===== src/rtl/multicycle_ctrl_pkg.sv =====
// Shared codes for the multi-cycle main controller: opcodes, ALUOp values,
// FSM state encodings and datapath mux select codes.
package ctrl_pkg;

    localparam logic [5:0] OP_R    = 6'b000000;
    localparam logic [5:0] OP_J    = 6'b000010;
    localparam logic [5:0] OP_JAL  = 6'b000011;
    localparam logic [5:0] OP_BEQ  = 6'b000100;
    localparam logic [5:0] OP_BNE  = 6'b000101;
    localparam logic [5:0] OP_ADDI = 6'b001000;
    localparam logic [5:0] OP_SLTI = 6'b001010;
    localparam logic [5:0] OP_ORI  = 6'b001101;
    localparam logic [5:0] OP_LUI  = 6'b001111;
    localparam logic [5:0] OP_LW   = 6'b100011;
    localparam logic [5:0] OP_SW   = 6'b101011;

    localparam logic [2:0] ALUOP_BRANCH = 3'b001;
    localparam logic [2:0] ALUOP_R_TYPE = 3'b010;
    localparam logic [2:0] ALUOP_ADDI   = 3'b100;
    localparam logic [2:0] ALUOP_SLTI   = 3'b101;
    localparam logic [2:0] ALUOP_LUI    = 3'b110;
    localparam logic [2:0] ALUOP_ORI    = 3'b111;

    localparam logic [3:0] ST_IDLE     = 4'd0;
    localparam logic [3:0] ST_FETCH    = 4'd1;
    localparam logic [3:0] ST_DECODE   = 4'd2;
    localparam logic [3:0] ST_MEM_ADDR = 4'd3;
    localparam logic [3:0] ST_MEM_RD   = 4'd4;
    localparam logic [3:0] ST_MEM_WB   = 4'd5;
    localparam logic [3:0] ST_MEM_WR   = 4'd6;
    localparam logic [3:0] ST_R_EXEC   = 4'd7;
    localparam logic [3:0] ST_R_WB     = 4'd8;
    localparam logic [3:0] ST_I_EXEC   = 4'd9;
    localparam logic [3:0] ST_I_WB     = 4'd10;
    localparam logic [3:0] ST_BRANCH   = 4'd11;
    localparam logic [3:0] ST_JUMP     = 4'd12;

    localparam logic [1:0] PCSRC_ALU    = 2'b00;
    localparam logic [1:0] PCSRC_ALUOUT = 2'b01;
    localparam logic [1:0] PCSRC_JUMP   = 2'b10;

    localparam logic [1:0] RDST_RT = 2'b00;
    localparam logic [1:0] RDST_RD = 2'b01;
    localparam logic [1:0] RDST_RA = 2'b10;

    localparam logic [1:0] M2R_ALUOUT = 2'b00;
    localparam logic [1:0] M2R_MDR    = 2'b01;
    localparam logic [1:0] M2R_PC     = 2'b10;

    localparam logic [1:0] ASB_RT      = 2'b00;
    localparam logic [1:0] ASB_FOUR    = 2'b01;
    localparam logic [1:0] ASB_IMM     = 2'b10;
    localparam logic [1:0] ASB_IMM_SH2 = 2'b11;

    function automatic logic [2:0] itype_aluop(input logic [5:0] op);
        logic [2:0] aop;
        case (op)
            OP_SLTI: aop = ALUOP_SLTI;
            OP_ORI:  aop = ALUOP_ORI;
            OP_LUI:  aop = ALUOP_LUI;
            default: aop = ALUOP_ADDI;
        endcase
        return aop;
    endfunction

endpackage


===== src/rtl/multicycle_ctrl_wait.sv =====
// Wait-state counter for the memory handshake states; flags a timeout on the
// last permitted wait cycle so the controller can abort back to FETCH.
module mem_wait_timer #(
    parameter int MEM_TIMEOUT = 15
) (
    input  logic clk_i,
    input  logic rst_i,
    input  logic clear,
    input  logic hold,
    output logic timeout
);

    // Count is 0 in the first cycle of a wait state, so the limit is
    // MEM_TIMEOUT-1: the abort fires on the MEM_TIMEOUT-th unready cycle.
    localparam logic [7:0] LIMIT = 8'(MEM_TIMEOUT - 1);

    logic [7:0] r_cnt;

    always_ff @(posedge clk_i or posedge rst_i) begin
        if (rst_i)
            r_cnt <= 8'd0;
        else if (clear)
            r_cnt <= 8'd0;
        else if (hold)
            r_cnt <= r_cnt + 8'd1;
    end

    assign timeout = hold && (r_cnt == LIMIT);

endmodule


===== src/rtl/multicycle_ctrl.sv =====
// Multi-cycle main control FSM: sequences fetch/decode/execute/memory/writeback
// and drives datapath enables plus ALUOp for the ALU controller.
module multicycle_ctrl
    import ctrl_pkg::*;
#(
    parameter int MEM_TIMEOUT = 15
) (
    input  logic       clk_i,
    input  logic       rst_i,
    input  logic [5:0] opcode_i,
    input  logic       mem_ready_i,
    output logic       pc_write_o,
    output logic       pc_write_cond_o,
    output logic       branch_ne_o,
    output logic [1:0] pc_source_o,
    output logic       iord_o,
    output logic       mem_read_o,
    output logic       mem_write_o,
    output logic       ir_write_o,
    output logic       reg_write_o,
    output logic [1:0] reg_dst_o,
    output logic [1:0] mem_to_reg_o,
    output logic       alu_src_a_o,
    output logic [1:0] alu_src_b_o,
    output logic [2:0] alu_op_o,
    output logic       illegal_o,
    output logic       bus_err_o
);

    logic [3:0] r_state;
    logic [3:0] w_next;
    logic [5:0] r_opcode;
    logic       w_wait_st;
    logic       w_next_wait;
    logic       w_hold;
    logic       w_clear;
    logic       w_timeout;
    logic       w_illegal;

    assign w_wait_st   = (r_state == ST_FETCH) || (r_state == ST_MEM_RD) || (r_state == ST_MEM_WR);
    assign w_next_wait = (w_next == ST_FETCH) || (w_next == ST_MEM_RD) || (w_next == ST_MEM_WR);
    assign w_hold      = w_wait_st && !mem_ready_i;
    // A timeout that lands back in FETCH is a fresh entry and restarts the count.
    assign w_clear     = w_next_wait && ((w_next != r_state) || w_timeout);

    mem_wait_timer #(.MEM_TIMEOUT(MEM_TIMEOUT)) u_wait (
        .clk_i   (clk_i),
        .rst_i   (rst_i),
        .clear   (w_clear),
        .hold    (w_hold),
        .timeout (w_timeout)
    );

    always_ff @(posedge clk_i or posedge rst_i) begin
        if (rst_i)
            r_state <= ST_IDLE;
        else
            r_state <= w_next;
    end

    always_ff @(posedge clk_i or posedge rst_i) begin
        if (rst_i)
            r_opcode <= 6'd0;
        else if (r_state == ST_DECODE)
            r_opcode <= opcode_i;
    end

    always_comb begin
        w_next    = r_state;
        w_illegal = 1'b0;
        case (r_state)
            ST_IDLE:     w_next = ST_FETCH;
            ST_FETCH:    w_next = mem_ready_i ? ST_DECODE : ST_FETCH;
            ST_DECODE: begin
                case (opcode_i)
                    OP_LW, OP_SW:                      w_next = ST_MEM_ADDR;
                    OP_R:                              w_next = ST_R_EXEC;
                    OP_ADDI, OP_SLTI, OP_ORI, OP_LUI:  w_next = ST_I_EXEC;
                    OP_BEQ, OP_BNE:                    w_next = ST_BRANCH;
                    OP_J, OP_JAL:                      w_next = ST_JUMP;
                    default: begin
                        w_next    = ST_FETCH;
                        w_illegal = 1'b1;
                    end
                endcase
            end
            ST_MEM_ADDR: w_next = (r_opcode == OP_SW) ? ST_MEM_WR : ST_MEM_RD;
            ST_MEM_RD: begin
                if (mem_ready_i)    w_next = ST_MEM_WB;
                else if (w_timeout) w_next = ST_FETCH;
            end
            ST_MEM_WR: begin
                if (mem_ready_i || w_timeout) w_next = ST_FETCH;
            end
            ST_R_EXEC:   w_next = ST_R_WB;
            ST_I_EXEC:   w_next = ST_I_WB;
            ST_MEM_WB, ST_R_WB, ST_I_WB, ST_BRANCH, ST_JUMP: w_next = ST_FETCH;
            default:     w_next = ST_IDLE;
        endcase
    end

    always_comb begin
        pc_write_o      = 1'b0;
        pc_write_cond_o = 1'b0;
        branch_ne_o     = 1'b0;
        pc_source_o     = PCSRC_ALU;
        iord_o          = 1'b0;
        mem_read_o      = 1'b0;
        mem_write_o     = 1'b0;
        ir_write_o      = 1'b0;
        reg_write_o     = 1'b0;
        reg_dst_o       = RDST_RT;
        mem_to_reg_o    = M2R_ALUOUT;
        alu_src_a_o     = 1'b0;
        alu_src_b_o     = ASB_RT;
        alu_op_o        = 3'b000;
        case (r_state)
            ST_FETCH: begin
                mem_read_o  = 1'b1;
                alu_src_b_o = ASB_FOUR;
                alu_op_o    = ALUOP_ADDI;
                ir_write_o  = mem_ready_i;
                pc_write_o  = mem_ready_i;
            end
            ST_DECODE: begin
                alu_src_b_o = ASB_IMM_SH2;
                alu_op_o    = ALUOP_ADDI;
            end
            ST_MEM_ADDR: begin
                alu_src_a_o = 1'b1;
                alu_src_b_o = ASB_IMM;
                alu_op_o    = ALUOP_ADDI;
            end
            ST_MEM_RD: begin
                mem_read_o = 1'b1;
                iord_o     = 1'b1;
            end
            ST_MEM_WB: begin
                reg_write_o  = 1'b1;
                mem_to_reg_o = M2R_MDR;
            end
            ST_MEM_WR: begin
                mem_write_o = 1'b1;
                iord_o      = 1'b1;
            end
            ST_R_EXEC: begin
                alu_src_a_o = 1'b1;
                alu_op_o    = ALUOP_R_TYPE;
            end
            ST_R_WB: begin
                reg_write_o = 1'b1;
                reg_dst_o   = RDST_RD;
            end
            ST_I_EXEC: begin
                alu_src_a_o = 1'b1;
                alu_src_b_o = ASB_IMM;
                alu_op_o    = itype_aluop(r_opcode);
            end
            ST_I_WB:     reg_write_o = 1'b1;
            ST_BRANCH: begin
                alu_src_a_o     = 1'b1;
                alu_op_o        = ALUOP_BRANCH;
                pc_write_cond_o = 1'b1;
                pc_source_o     = PCSRC_ALUOUT;
                branch_ne_o     = r_opcode[0];
            end
            ST_JUMP: begin
                pc_write_o  = 1'b1;
                pc_source_o = PCSRC_JUMP;
                if (r_opcode == OP_JAL) begin
                    reg_write_o  = 1'b1;
                    reg_dst_o    = RDST_RA;
                    mem_to_reg_o = M2R_PC;
                end
            end
            default: ;
        endcase
    end

    assign illegal_o = w_illegal;
    assign bus_err_o = w_timeout;

endmodule


===== config.mk =====
export PLATFORM = ihp-sg13g2
export DESIGN_NAME = multicycle_ctrl
export DESIGN_NICKNAME = d
export VERILOG_FILES = /design/src/rtl/multicycle_ctrl_pkg.sv /design/src/rtl/multicycle_ctrl_wait.sv /design/src/rtl/multicycle_ctrl.sv
export SDC_FILE = /design/constraint.sdc
export NUM_CORES = 1
export LEC_CHECK = 0
export ABC_AREA = 1
export BUFFER_PORTS_ARGS = -buffer_cell sg13g2_buf_1
export CAP_MARGIN = 0
export CORE_MARGIN = 20
export CORE_UTILIZATION = 56
export DETAILED_ROUTE_END_ITERATION = 16
export GPL_TIMING_DRIVEN = 0
export PLACE_DENSITY = 0.8
export SYNTH_ARGS = -nofsm -noshare
export SYNTH_HDL_FRONTEND = slang
export SYNTH_SLANG_ARGS = --single-unit

===== constraint.sdc =====
create_clock -name clk_i -period 1.8 [get_ports clk_i]
set_input_delay 0.18 -clock clk_i [delete_from_list [all_inputs] [get_ports clk_i]]
set_output_delay 0.18 -clock clk_i [all_outputs]
set_load 0.005 [all_outputs]

==> results of run 1 <==
## cell type report
type / instances / area share, %
Sequential cell: 18 / 31.48
Clock buffer: 5 / 1.619
Buffer: 4 / 1.101
Multi-Input combinational cell: 165 / 50.52
Timing Repair Buffer: 34 / 8.808
Inverter: 29 / 6.088
Clock inverter: 2 / 0.3886
## flip-flops by register name, summed over array words and instances (netlist names)
name          flops
r_state           4
u_wait.r_cnt      8
r_opcode          6
## worst paths after layout
path	from	end	slack (ns)
hold / removal	opcode_i[4]	r_opcode[4]$_DFFE_PP0P_	0.20
min in group asynchronous	rst_i	u_wait.r_cnt[7]$_DFFE_PP0P_	0.27
hold reg to reg	r_opcode[4]$_DFFE_PP0P_	r_opcode[4]$_DFFE_PP0P_	0.32
max in group asynchronous	rst_i	r_opcode[3]$_DFFE_PP0P_	0.97
setup / recovery	r_state[0]$_DFF_PP0_	u_wait.r_cnt[3]$_DFFE_PP0P_	0.19
setup reg to reg	r_state[0]$_DFF_PP0_	u_wait.r_cnt[3]$_DFFE_PP0P_	0.19
## per-layer routing
| layer | share of wire [%] | global-route usage, % |
|---|---|---|
| Metal5 | 0 | 0 |
| Metal2 | 55 | 17.89 |
| Metal3 | 42 | 9.889 |
| Metal4 | 3.0 | 0 |
## report_power, final
part	internal, mW	switching [mW]
registers	0.701	0.0872
clock network	0.0584	0.0841
logic	0.247	0.456
total	1.01	0.628
## worst max-delay path: cells and delay by family, from the launching register on
| family | cells | cell delay (ns) |
|---|---|---|
| buf+inv | 2 | 0.25 |
| simple gates | 11 | 0.93 |
| flops | 1 | 0.29 |
## placed cells by master (no fill, tap or decap), types with 4 or more instances in the layout
master     n
nand2_2    9
nor2_1    31
inv_1     28
dfrbpq_1  18
nor2_2     6
nand2_1   59
nor2b_1    6
o21ai_1    9
xnor2_1    4
nand3_1   27
buf_2      6
buf_1     37
## logic make-up (layout without fill, tap and decap cells)
logic type,Yosys count,count (layout),share of synthesized area (%)
simple gates,144,144,46.99
buf+inv,33,74,8.061
flops,18,18,35.29
compound gates,13,13,4.866
xor+xnor,7,7,4.067
mux,1,1,0.7262
## metrics by stage
stage | area [um^2] | util (%)
after global placement | 2716 | 67.80
final | 2801 | 69.93
after detailed placement | 2745 | 68.52
after floorplan | 2498 | -
after global routing | 2801 | 69.93
after CTS | 2801 | 69.93
==> impl_metrics.env, run 1 <==
export IMPL_setup_violations=0
export IMPL_fin_hold_ws_ns=0.2004
export IMPL_arrival_ns=1.68
export IMPL_numPlacedInstances=250
export IMPL_synth_area_leaders="dfrbpq_1 35%, nand2_1 17%, nand3_1 9.8%, nor2_1 9.0%, inv_1 5.7%"
export IMPL_timing_fmax_mhz=622.5
export IMPL_setup_tns_ns=0
export IMPL_post_cts_setup_buffer_count=0
export IMPL_cts_max_path_buffers=2
export IMPL_peakVddDrop_uv=6948
export IMPL_ys_flop_type="dfrbpq_1"
export IMPL_cts_resized_gates=0
export IMPL_initial_utilization_pct=62.36
export IMPL_power_per_cell_area_mw_per_mm2=583.3
export IMPL_drt_pass1_iterations=4
export IMPL_grt_pass1_wl_um=8323
export IMPL_die_area_mm2=0.01141
export IMPL_tightest_slew_ns=0.2264
export IMPL_yosysWarnings=1
export IMPL_overflow=0
export IMPL_routed_via_density=5.514
export IMPL_timing_final_crit_period_ns=1.606
export IMPL_tritoncts="built"
export IMPL_die_height_um=106.8
export IMPL_place_congestion=0.5239
export IMPL_status="finished clean"
export IMPL_drive_above_1_share_pct=9.339
export IMPL_cts_hold_buf=0
export IMPL_slowest_stage="dfrbpq_1"
export IMPL_fin_cells=257
export IMPL_hp_class="in -> reg"
export IMPL_cp_cell_sequence="inv_4, nor2_2, nand2_2, nand2_2, nand3_1, nand2_2, nand3_1, nand2_2, nand2_2, nor2_2, buf_1, nand3_1, nand2_1"
export IMPL_diodes=0
export IMPL_via_count=1417
export IMPL_synth_nets=225
export IMPL_wl_per_cell_um=19.69
export IMPL_whs_path_depth=3
export IMPL_relSlewSlack_pct=90.97
export IMPL_path_common_cell="nand2_2"
export IMPL_antenna_found_initial=0
export IMPL_dp_slack_ns=0.2135
export IMPL_cts_clk_slew_worst_paths_ns=0.05
export IMPL_ys_seq_elements=18
export IMPL_setup_ws_ns=0.1937
export IMPL_synth_common_cells="59 x nand2_1, 31 x nor2_1, 27 x nand3_1"
export IMPL_netlist_instances=216
export IMPL_yosysSeqAreaShare_pct=35.29
export IMPL_fin_skew_ns=0.003569
export IMPL_reg2reg_depth=13
export IMPL_regArea_um2=881.8
export IMPL_rsz0062_at_grt="false"
export IMPL_htree_levels=2
export IMPL_critPathCaptureType="register"
export IMPL_routed_wl_um=5061
export IMPL_nWellTaps=0
export IMPL_syn2layout_area_growth_pct=12.13
export IMPL_synth_largest_area_cell="dfrbpq_1"
export IMPL_metal3_length_um=2129
export IMPL_die_w_um=106.8
export IMPL_wl_metal2_um=2778
export IMPL_multi_input_area_mm2=0.001415
export IMPL_synth_most_common_cell="nand2_1"
export IMPL_drv_fanout=0
export IMPL_final_hold_viol_count=0
export IMPL_p_leak_nw=87.19
export IMPL_start_kind="register"
export IMPL_cts_buffers=5
export IMPL_synth_cell_types=22
export IMPL_portBuffers=30
export IMPL_period_share_pct=89.24
export IMPL_grt_pass1_vias=1385
export IMPL_clkSinkCount=18
export IMPL_worst_skew_pair_late_latency_ns=0.19
export IMPL_track_usage_pct=6.687
export IMPL_drt_iter0_drc=85
export IMPL_drv_cap=0
export IMPL_row_count=16
export IMPL_grt_max_degree=9
export IMPL_netlist_area_leader_share_pct=35.29
export IMPL_crit_path_max_incr_delay_ns=0.29
export IMPL_ios=31
export IMPL_hpwl_um=4291
export IMPL_core_area_mm2=0.004006
export IMPL_synth_area_per_cell_um2=11.57
export IMPL_power_mw=1.634
export IMPL_nFillCells=213
export IMPL_cts_root_buffer="buf_2"
export IMPL_wl_metal4_um=154
export IMPL_critical_path_class="reg -> reg"
export IMPL_netlist_area_mm2=0.002498
export IMPL_required_ns=1.87
export IMPL_drc=0
export IMPL_crit_fanout=8
export IMPL_slew_viol_final=0
export IMPL_drtAntennaViolNets=0
export IMPL_nets=266
Power figures use the tool's default switching activity.
==> inputs of run 2 (changes only) <==
- ABC_AREA: 1 -> unset
- CELL_PAD_IN_SITES_DETAIL_PLACEMENT: unset -> 1
- CELL_PAD_IN_SITES_GLOBAL_PLACEMENT: unset -> 1
- CORE_UTILIZATION: 56 -> 43
- SLEW_MARGIN: unset -> 25
==> run 2 against run 1 <==
Against the previous run: first-iteration DRC count shrank 1.2%; register-to-register slack lost 0.05 ns; area after synthesis grew 3.6%; cell count shrank 9.3%; hold slack gained 0.050 ns; power grew 11%; largest cell class unchanged; largest power group is now combinational logic.
==> impl_metrics.env, run 2 <==
export IMPL_hpwl_um=4961
export IMPL_fin_skew_ns=0.002826
export IMPL_p_int_mw=1.183
export IMPL_final_cell_mix="39 x buf_1, 18 x nor2_1, 18 x dfrbpq_1, 17 x inv_1"
export IMPL_arrival_ns=1.72
export IMPL_relSlewSlack_pct=84.79
export IMPL_critPathCaptureType="register"
export IMPL_yosysWarnings=1
export IMPL_cts_max_path_buffers=2
export IMPL_numPlacedInstances=226
export IMPL_max_flop_register="u_wait.r_cnt"
export IMPL_synth_area_leaders="dfrbpq_1 34%, nor2_1 5.0%, a21oi_1 4.2%, and2_1 4.2%, mux2_1 4.2%"
export IMPL_clkSinkCount=18
export IMPL_cts_buffers=5
export IMPL_power_mw=1.815
export IMPL_timing_final_crit_period_ns=1.660
export IMPL_routed_wl_um=6155
export IMPL_power_per_cell_area_mw_per_mm2=617.5
export IMPL_largest_register_ffs=8
export IMPL_synth_cell_types=35
export IMPL_p_comb_share_pct=45.1
export IMPL_timing_fmax_mhz=602.3
export IMPL_syn2layout_area_growth_pct=13.60
export IMPL_worst_skew_pair_late_latency_ns=0.19
export IMPL_diodes=0
export IMPL_cpLargestDelayFamily="simple AND/OR/NAND/NOR gates"
export IMPL_ios=31
export IMPL_netlist_area_leader_share_pct=34.08
export IMPL_place_congestion=0.5096
export IMPL_fin_cells=233
export IMPL_drt_iter0_drc=84
export IMPL_p_switching_mw=0.6322
export IMPL_htree_levels=2
export IMPL_drtAntennaViolNets=0
export IMPL_tightest_slew_ns=0.3813
export IMPL_synth_common_cells="18 x dfrbpq_1, 18 x nor2_1, 15 x inv_1"
export IMPL_crit_path_max_incr_delay_ns=0.34
export IMPL_cts_clk_slew_worst_paths_ns=0.04
export IMPL_grt_max_degree=9
export IMPL_final_hold_viol_count=0
export IMPL_synth_area_per_cell_um2=13.69
export IMPL_drv_cap=0
export IMPL_peakVddDrop_uv=2712
export IMPL_nWellTaps=0
export IMPL_placed_cell_area_mm2=0.002856
export IMPL_pwr_share_seq_pct=43.6
export IMPL_track_usage_pct=6.370
export IMPL_die_w_um=117.6
export IMPL_die_height_um=117.6
export IMPL_slew_viol_final=0
export IMPL_drc=0
export IMPL_final_area_mm2=0.002939
export IMPL_antenna_found_initial=0
export IMPL_grt_pass1_wl_um=9914
export IMPL_mostFrequentLayoutCell="buf_1"
export IMPL_synth_largest_area_cell="dfrbpq_1"
export IMPL_ys_seq_elements=18
export IMPL_grt_pass1_vias=1544
export IMPL_yosysSeqAreaShare_pct=34.08
export IMPL_sw_frac_of_total_pct=34.83
export IMPL_hp_class="in -> reg"
export IMPL_start_kind="register"
export IMPL_ys_flop_type="dfrbpq_1"
export IMPL_cts_hold_buf=0
export IMPL_via_count=1508
export IMPL_cp_cell_sequence="buf_4, buf_1, nor2b_1, nand2_1, a21oi_1, a21o_2, nor4_2, nand4_1, o21ai_1"
export IMPL_nets=242
export IMPL_slowest_stage="nor4_2"
export IMPL_portBuffers=30
export IMPL_netlist_area_mm2=0.002587
export IMPL_drt_pass1_iterations=4
export IMPL_setup_violations=0
export IMPL_overflow=0
export IMPL_critical_path_class="reg -> reg"
export IMPL_rsz0062_at_grt="false"
export IMPL_p_leak_nw=148.6
export IMPL_crit_fanout=8
export IMPL_cts_root_buffer="buf_4"
export IMPL_routed_via_density=6.472
export IMPL_die_area_mm2=0.01382
export IMPL_tritoncts="built"
export IMPL_clock_power_share_pct=11.3
export IMPL_required_ns=1.86
export IMPL_netlist_instances=189
export IMPL_setup_tns_ns=0
export IMPL_wl_per_cell_um=26.42
export IMPL_status="finished clean"
export IMPL_path_buf_inv=2
export IMPL_row_count=19
export IMPL_synth_nets=198
export IMPL_period_share_pct=92.25
export IMPL_top_regs="u_wait.r_cnt (8), r_opcode (6), r_state (4)"
export IMPL_initial_utilization_pct=46.62
export IMPL_drv_fanout=0
export IMPL_core_area_mm2=0.005550
export IMPL_drive_above_1_share_pct=10.73
-- run 2: routing by layer --
layer / part of all wire [%] / track usage [%] / vias to the layer above / wire length (um)
Metal3: 43 / 9.175 / 28 / 2664
Metal2: 53 / 17.05 / 717 / 3282
Metal4: 2.9 / 0.3082 / 3 / 178
Metal5: 0.47 / 0 / - / 29
Metal1: - / - / 760 / -
-- run 2: cell families after synthesis --
kind of cell	after synthesis	share of synthesized area, %
xor+xnor	1	0.5611
simple gates	101	37.03
flops	18	34.08
mux	7	4.979
compound gates	39	16.05
buf+inv	23	7.294
-- run 2: power groups by stage --
stage | combinational (mW) | sequential (mW) | clock, mW
after detailed placement | 0.815 | 0.799 | 0
after global routing | 0.906 | 0.802 | 0.227
after CTS | 0.821 | 0.792 | 0.208
final | 0.818 | 0.792 | 0.205
after global placement | 0.769 | 0.792 | 0
after floorplan | 0.585 | 0.775 | 0
-- run 2: what timing repair did --
item                                    4_1_cts  5_1_grt
setup buffers                                 0        0
gates resized for setup                       0        0
endpoints found under the setup margin        0        1
-- run 2: area by class of cell --
class | count | area (um^2)
plain buffers | 7 | 99.79
repair buffers | 37 | 268.5
clock inverters | 2 | 10.89
clock buffers | 5 | 72.58
inverters | 16 | 88.91
fillers | 423 | 2611
multi-input cells | 148 | 1517
flip-flops and latches | 18 | 881.8
-- run 2: stage by stage --
stage	worst slack, ns	util (%)	hold WS [ns]
after detailed placement	0.1513	51.45	0.3263
after global placement	0.2948	50.54	0.3213
after global routing	0.01125	52.96	0.2490
final	0.1396	52.96	0.2505
after floorplan	0.5704	-	0.2756
after CTS	0.1290	52.96	0.2430
-- run 2: final timing paths --
check                      cells after the start                          end  slack, ns                    start
min reg2reg                                    1      r_opcode[5]$_DFFE_PP0P_       0.33  r_opcode[5]$_DFFE_PP0P_
max reg2reg                                    9  u_wait.r_cnt[2]$_DFFE_PP0P_       0.14     r_state[2]$_DFF_PP0_
min in group asynchronous                      2  u_wait.r_cnt[4]$_DFFE_PP0P_       0.28                    rst_i
max in group asynchronous                      4      r_opcode[1]$_DFFE_PP0P_       0.91                    rst_i
max                                            9  u_wait.r_cnt[2]$_DFFE_PP0P_       0.14     r_state[2]$_DFF_PP0_
min                                            2      r_opcode[4]$_DFFE_PP0P_       0.25              opcode_i[4]
==> inputs of run 3 (changes only) <==
- CORE_MARGIN: 20 -> unset
==> run 3 against run 2 <==
Against the previous run: non-clock buffer count rose by 4; power up 3.1%; fmax up 0.42%; worst setup slack improved by 0.0069 ns; sequential power is 0.6% higher; clock-buffer cell count did not move; via count is 2.1% higher; routed wire length grew 7.1%; cell count is 1.7% higher; clock power about the same; highest routed layer is now Metal4.
==> impl_metrics.env, run 3 (synthesis results as in run 2) <==
export IMPL_status="finished clean"
export IMPL_hp_class="in -> reg"
export IMPL_dp_slack_ns=0.07524
export IMPL_pwr_share_seq_pct=42.6
export IMPL_peakVddDrop_uv=3285
export IMPL_fin_cells=237
export IMPL_nFillCells=447
export IMPL_htree_levels=2
export IMPL_p_leak_nw=165.1
export IMPL_sw_frac_of_total_pct=35.08
export IMPL_max_flop_register="u_wait.r_cnt"
export IMPL_placed_cell_area_mm2=0.002863
export IMPL_cts_clk_slew_worst_paths_ns=0.04
export IMPL_timing_final_crit_period_ns=1.654
export IMPL_final_hold_viol_count=0
export IMPL_initial_utilization_pct=44.29
export IMPL_cts_root_buffer="buf_4"
export IMPL_p_int_mw=1.215
export IMPL_worstReg2RegStart="r_state[2]$_DFF_PP0_"
export IMPL_overflow=0
export IMPL_rsz0062_at_grt="false"
export IMPL_required_ns=1.86
export IMPL_largest_register_ffs=8
export IMPL_critical_path_class="reg -> reg"
export IMPL_slew_viol_final=0
export IMPL_setup_tns_ns=0
export IMPL_wl_metal2_um=3586
export IMPL_portBuffers=30
export IMPL_relSlewSlack_pct=89.43
export IMPL_setup_violations=0
export IMPL_cts_buffers=5
export IMPL_track_usage_pct=7.420
export IMPL_metal3_length_um=2858
export IMPL_drt_iter0_drc=81
export IMPL_cts_resized_gates=0
export IMPL_crit_fanout=8
export IMPL_place_congestion=0.4560
export IMPL_whs_path_depth=3
export IMPL_row_count=20
export IMPL_cts_hold_buf=0
export IMPL_tightest_slew_ns=0.2651
export IMPL_power_per_cell_area_mw_per_mm2=627.3
export IMPL_tritoncts="built"
export IMPL_final_cell_mix="42 x buf_1, 18 x nor2_1, 18 x dfrbpq_1, 17 x inv_1"
export IMPL_p_switching_mw=0.6568
export IMPL_period_share_pct=91.86
export IMPL_drv_cap=0
export IMPL_drv_fanout=0
export IMPL_nWellTaps=0
export IMPL_final_area_mm2=0.002985
export IMPL_grt_busiest_layer="Metal2"
export IMPL_worst_skew_pair_late_latency_ns=0.19
export IMPL_clock_power_share_pct=10.8
export IMPL_fin_skew_ns=0.001904
export IMPL_grt_use_metal2_pct=20.21
export IMPL_wl_metal4_um=147
export IMPL_ios=31
export IMPL_routed_via_density=6.498
export IMPL_via_count=1540
export IMPL_numPlacedInstances=227
export IMPL_setup_ws_ns=0.1464
export IMPL_mostFrequentLayoutCell="buf_1"
export IMPL_grt_pass1_wl_um=10580
export IMPL_grt_pass1_vias=1588
export IMPL_cts_max_path_buffers=2
export IMPL_timing_fmax_mhz=604.8
export IMPL_min_to="r_opcode[1]$_DFFE_PP0P_"
export IMPL_min_delay_start="opcode_i[1]"
export IMPL_nets=246
export IMPL_core_area_mm2=0.005842
export IMPL_antenna_found_initial=0
export IMPL_die_area_mm2=0.01267
export IMPL_clkSinkCount=18
export IMPL_wl_per_cell_um=27.81
export IMPL_syn2layout_area_growth_pct=15.36
export IMPL_metal3_usage_pct=10.49
export IMPL_grt_max_degree=9
export IMPL_die_height_um=112.6
export IMPL_p_comb_share_pct=46.6
export IMPL_metal4_usage_pct=0.2292
export IMPL_top_regs="u_wait.r_cnt (8), r_opcode (6), r_state (4)"
export IMPL_regToRegSetupSlack_ns=0.15
export IMPL_hpwl_um=5304
export IMPL_drtAntennaViolNets=0
export IMPL_reg2reg_depth=10
export IMPL_drive_above_1_share_pct=10.97
export IMPL_r2r_end="u_wait.r_cnt[2]$_DFFE_PP0P_"
export IMPL_drt_pass1_iterations=4
export IMPL_die_w_um=112.6
export IMPL_drc=0
export IMPL_arrival_ns=1.71
export IMPL_routed_wl_um=6592
export IMPL_critPathCaptureType="register"
export IMPL_start_kind="register"
export IMPL_diodes=0
run 3: cell count changes in the layout (fill, tap and decap cells not counted):
cell   delta
buf_1     +3
buf_8     +1
run 3: worst max-delay path, stage by stage, from the launching register on:
cell and delay (ns):
dfrbpq_1 0.24, buf_4 0.13, buf_1 0.17, nor2b_1 0.12, nand2_1 0.07, a21oi_1 0.09
a21o_2 0.18, nor4_2 0.19, buf_8 0.14, nand4_1 0.12, o21ai_1 0.06
run 3: timing repair:
item | CTS | global route
setup buffers | 0 | 3
hold endpoints to repair | 0 | 0
setup endpoints to repair | 0 | 8
run 3: worst max-delay path by stage:
stage | start | endpoint | depth (start not counted)
3_3_place_gp | opcode_i[5] | u_wait.r_cnt[2]$_DFFE_PP0P_ | 8
2_1_floorplan | r_state[2]$_DFF_PP0_ | u_wait.r_cnt[2]$_DFFE_PP0P_ | 8
5_1_grt | r_state[1]$_DFF_PP0_ | u_wait.r_cnt[6]$_DFFE_PP0P_ | 9
3_5_place_dp | r_state[2]$_DFF_PP0_ | u_wait.r_cnt[2]$_DFFE_PP0P_ | 9
4_1_cts | r_state[2]$_DFF_PP0_ | u_wait.r_cnt[2]$_DFFE_PP0P_ | 9
6_report | r_state[2]$_DFF_PP0_ | u_wait.r_cnt[2]$_DFFE_PP0P_ | 10
run 3: power by group through the flow:
stage | registers [mW] | clock network (mW) | logic [mW]
2_1_floorplan | 0.775 | 0 | 0.585
3_3_place_gp | 0.794 | 0 | 0.760
3_5_place_dp | 0.802 | 0 | 0.830
4_1_cts | 0.795 | 0.209 | 0.833
5_1_grt | 0.806 | 0.223 | 0.968
6_report | 0.797 | 0.202 | 0.873
run 3: final cells by class:
| type | instances | area [um^2] | share of cell area, % |
|---|---|---|---|
| plain buffers | 7 | 99.79 | 3.343 |
| clock buffers | 5 | 72.58 | 2.432 |
| clock inverters | 2 | 10.89 | 0.3647 |
| inverters | 16 | 88.91 | 2.979 |
| multi-input cells | 148 | 1517 | 50.82 |
| flip-flops and latches | 18 | 881.8 | 29.54 |
| repair buffers | 41 | 313.9 | 10.52 |
run 3: stage by stage:
stage	util (%)	hold slack (ns)	power [mW]
global route	51.09	0.2579	1.998
finish	51.09	0.2374	1.872
global placement	48.01	0.3182	1.554
detailed placement	49.01	0.3265	1.631
floorplan	-	0.2756	1.360
CTS	50.43	0.2356	1.837
run 3: per-layer routing:
metal	vias up	share of wire (%)
Metal5	-	0
Metal4	0	2.2
Metal3	34	43
Metal2	738	54
Metal1	768	-
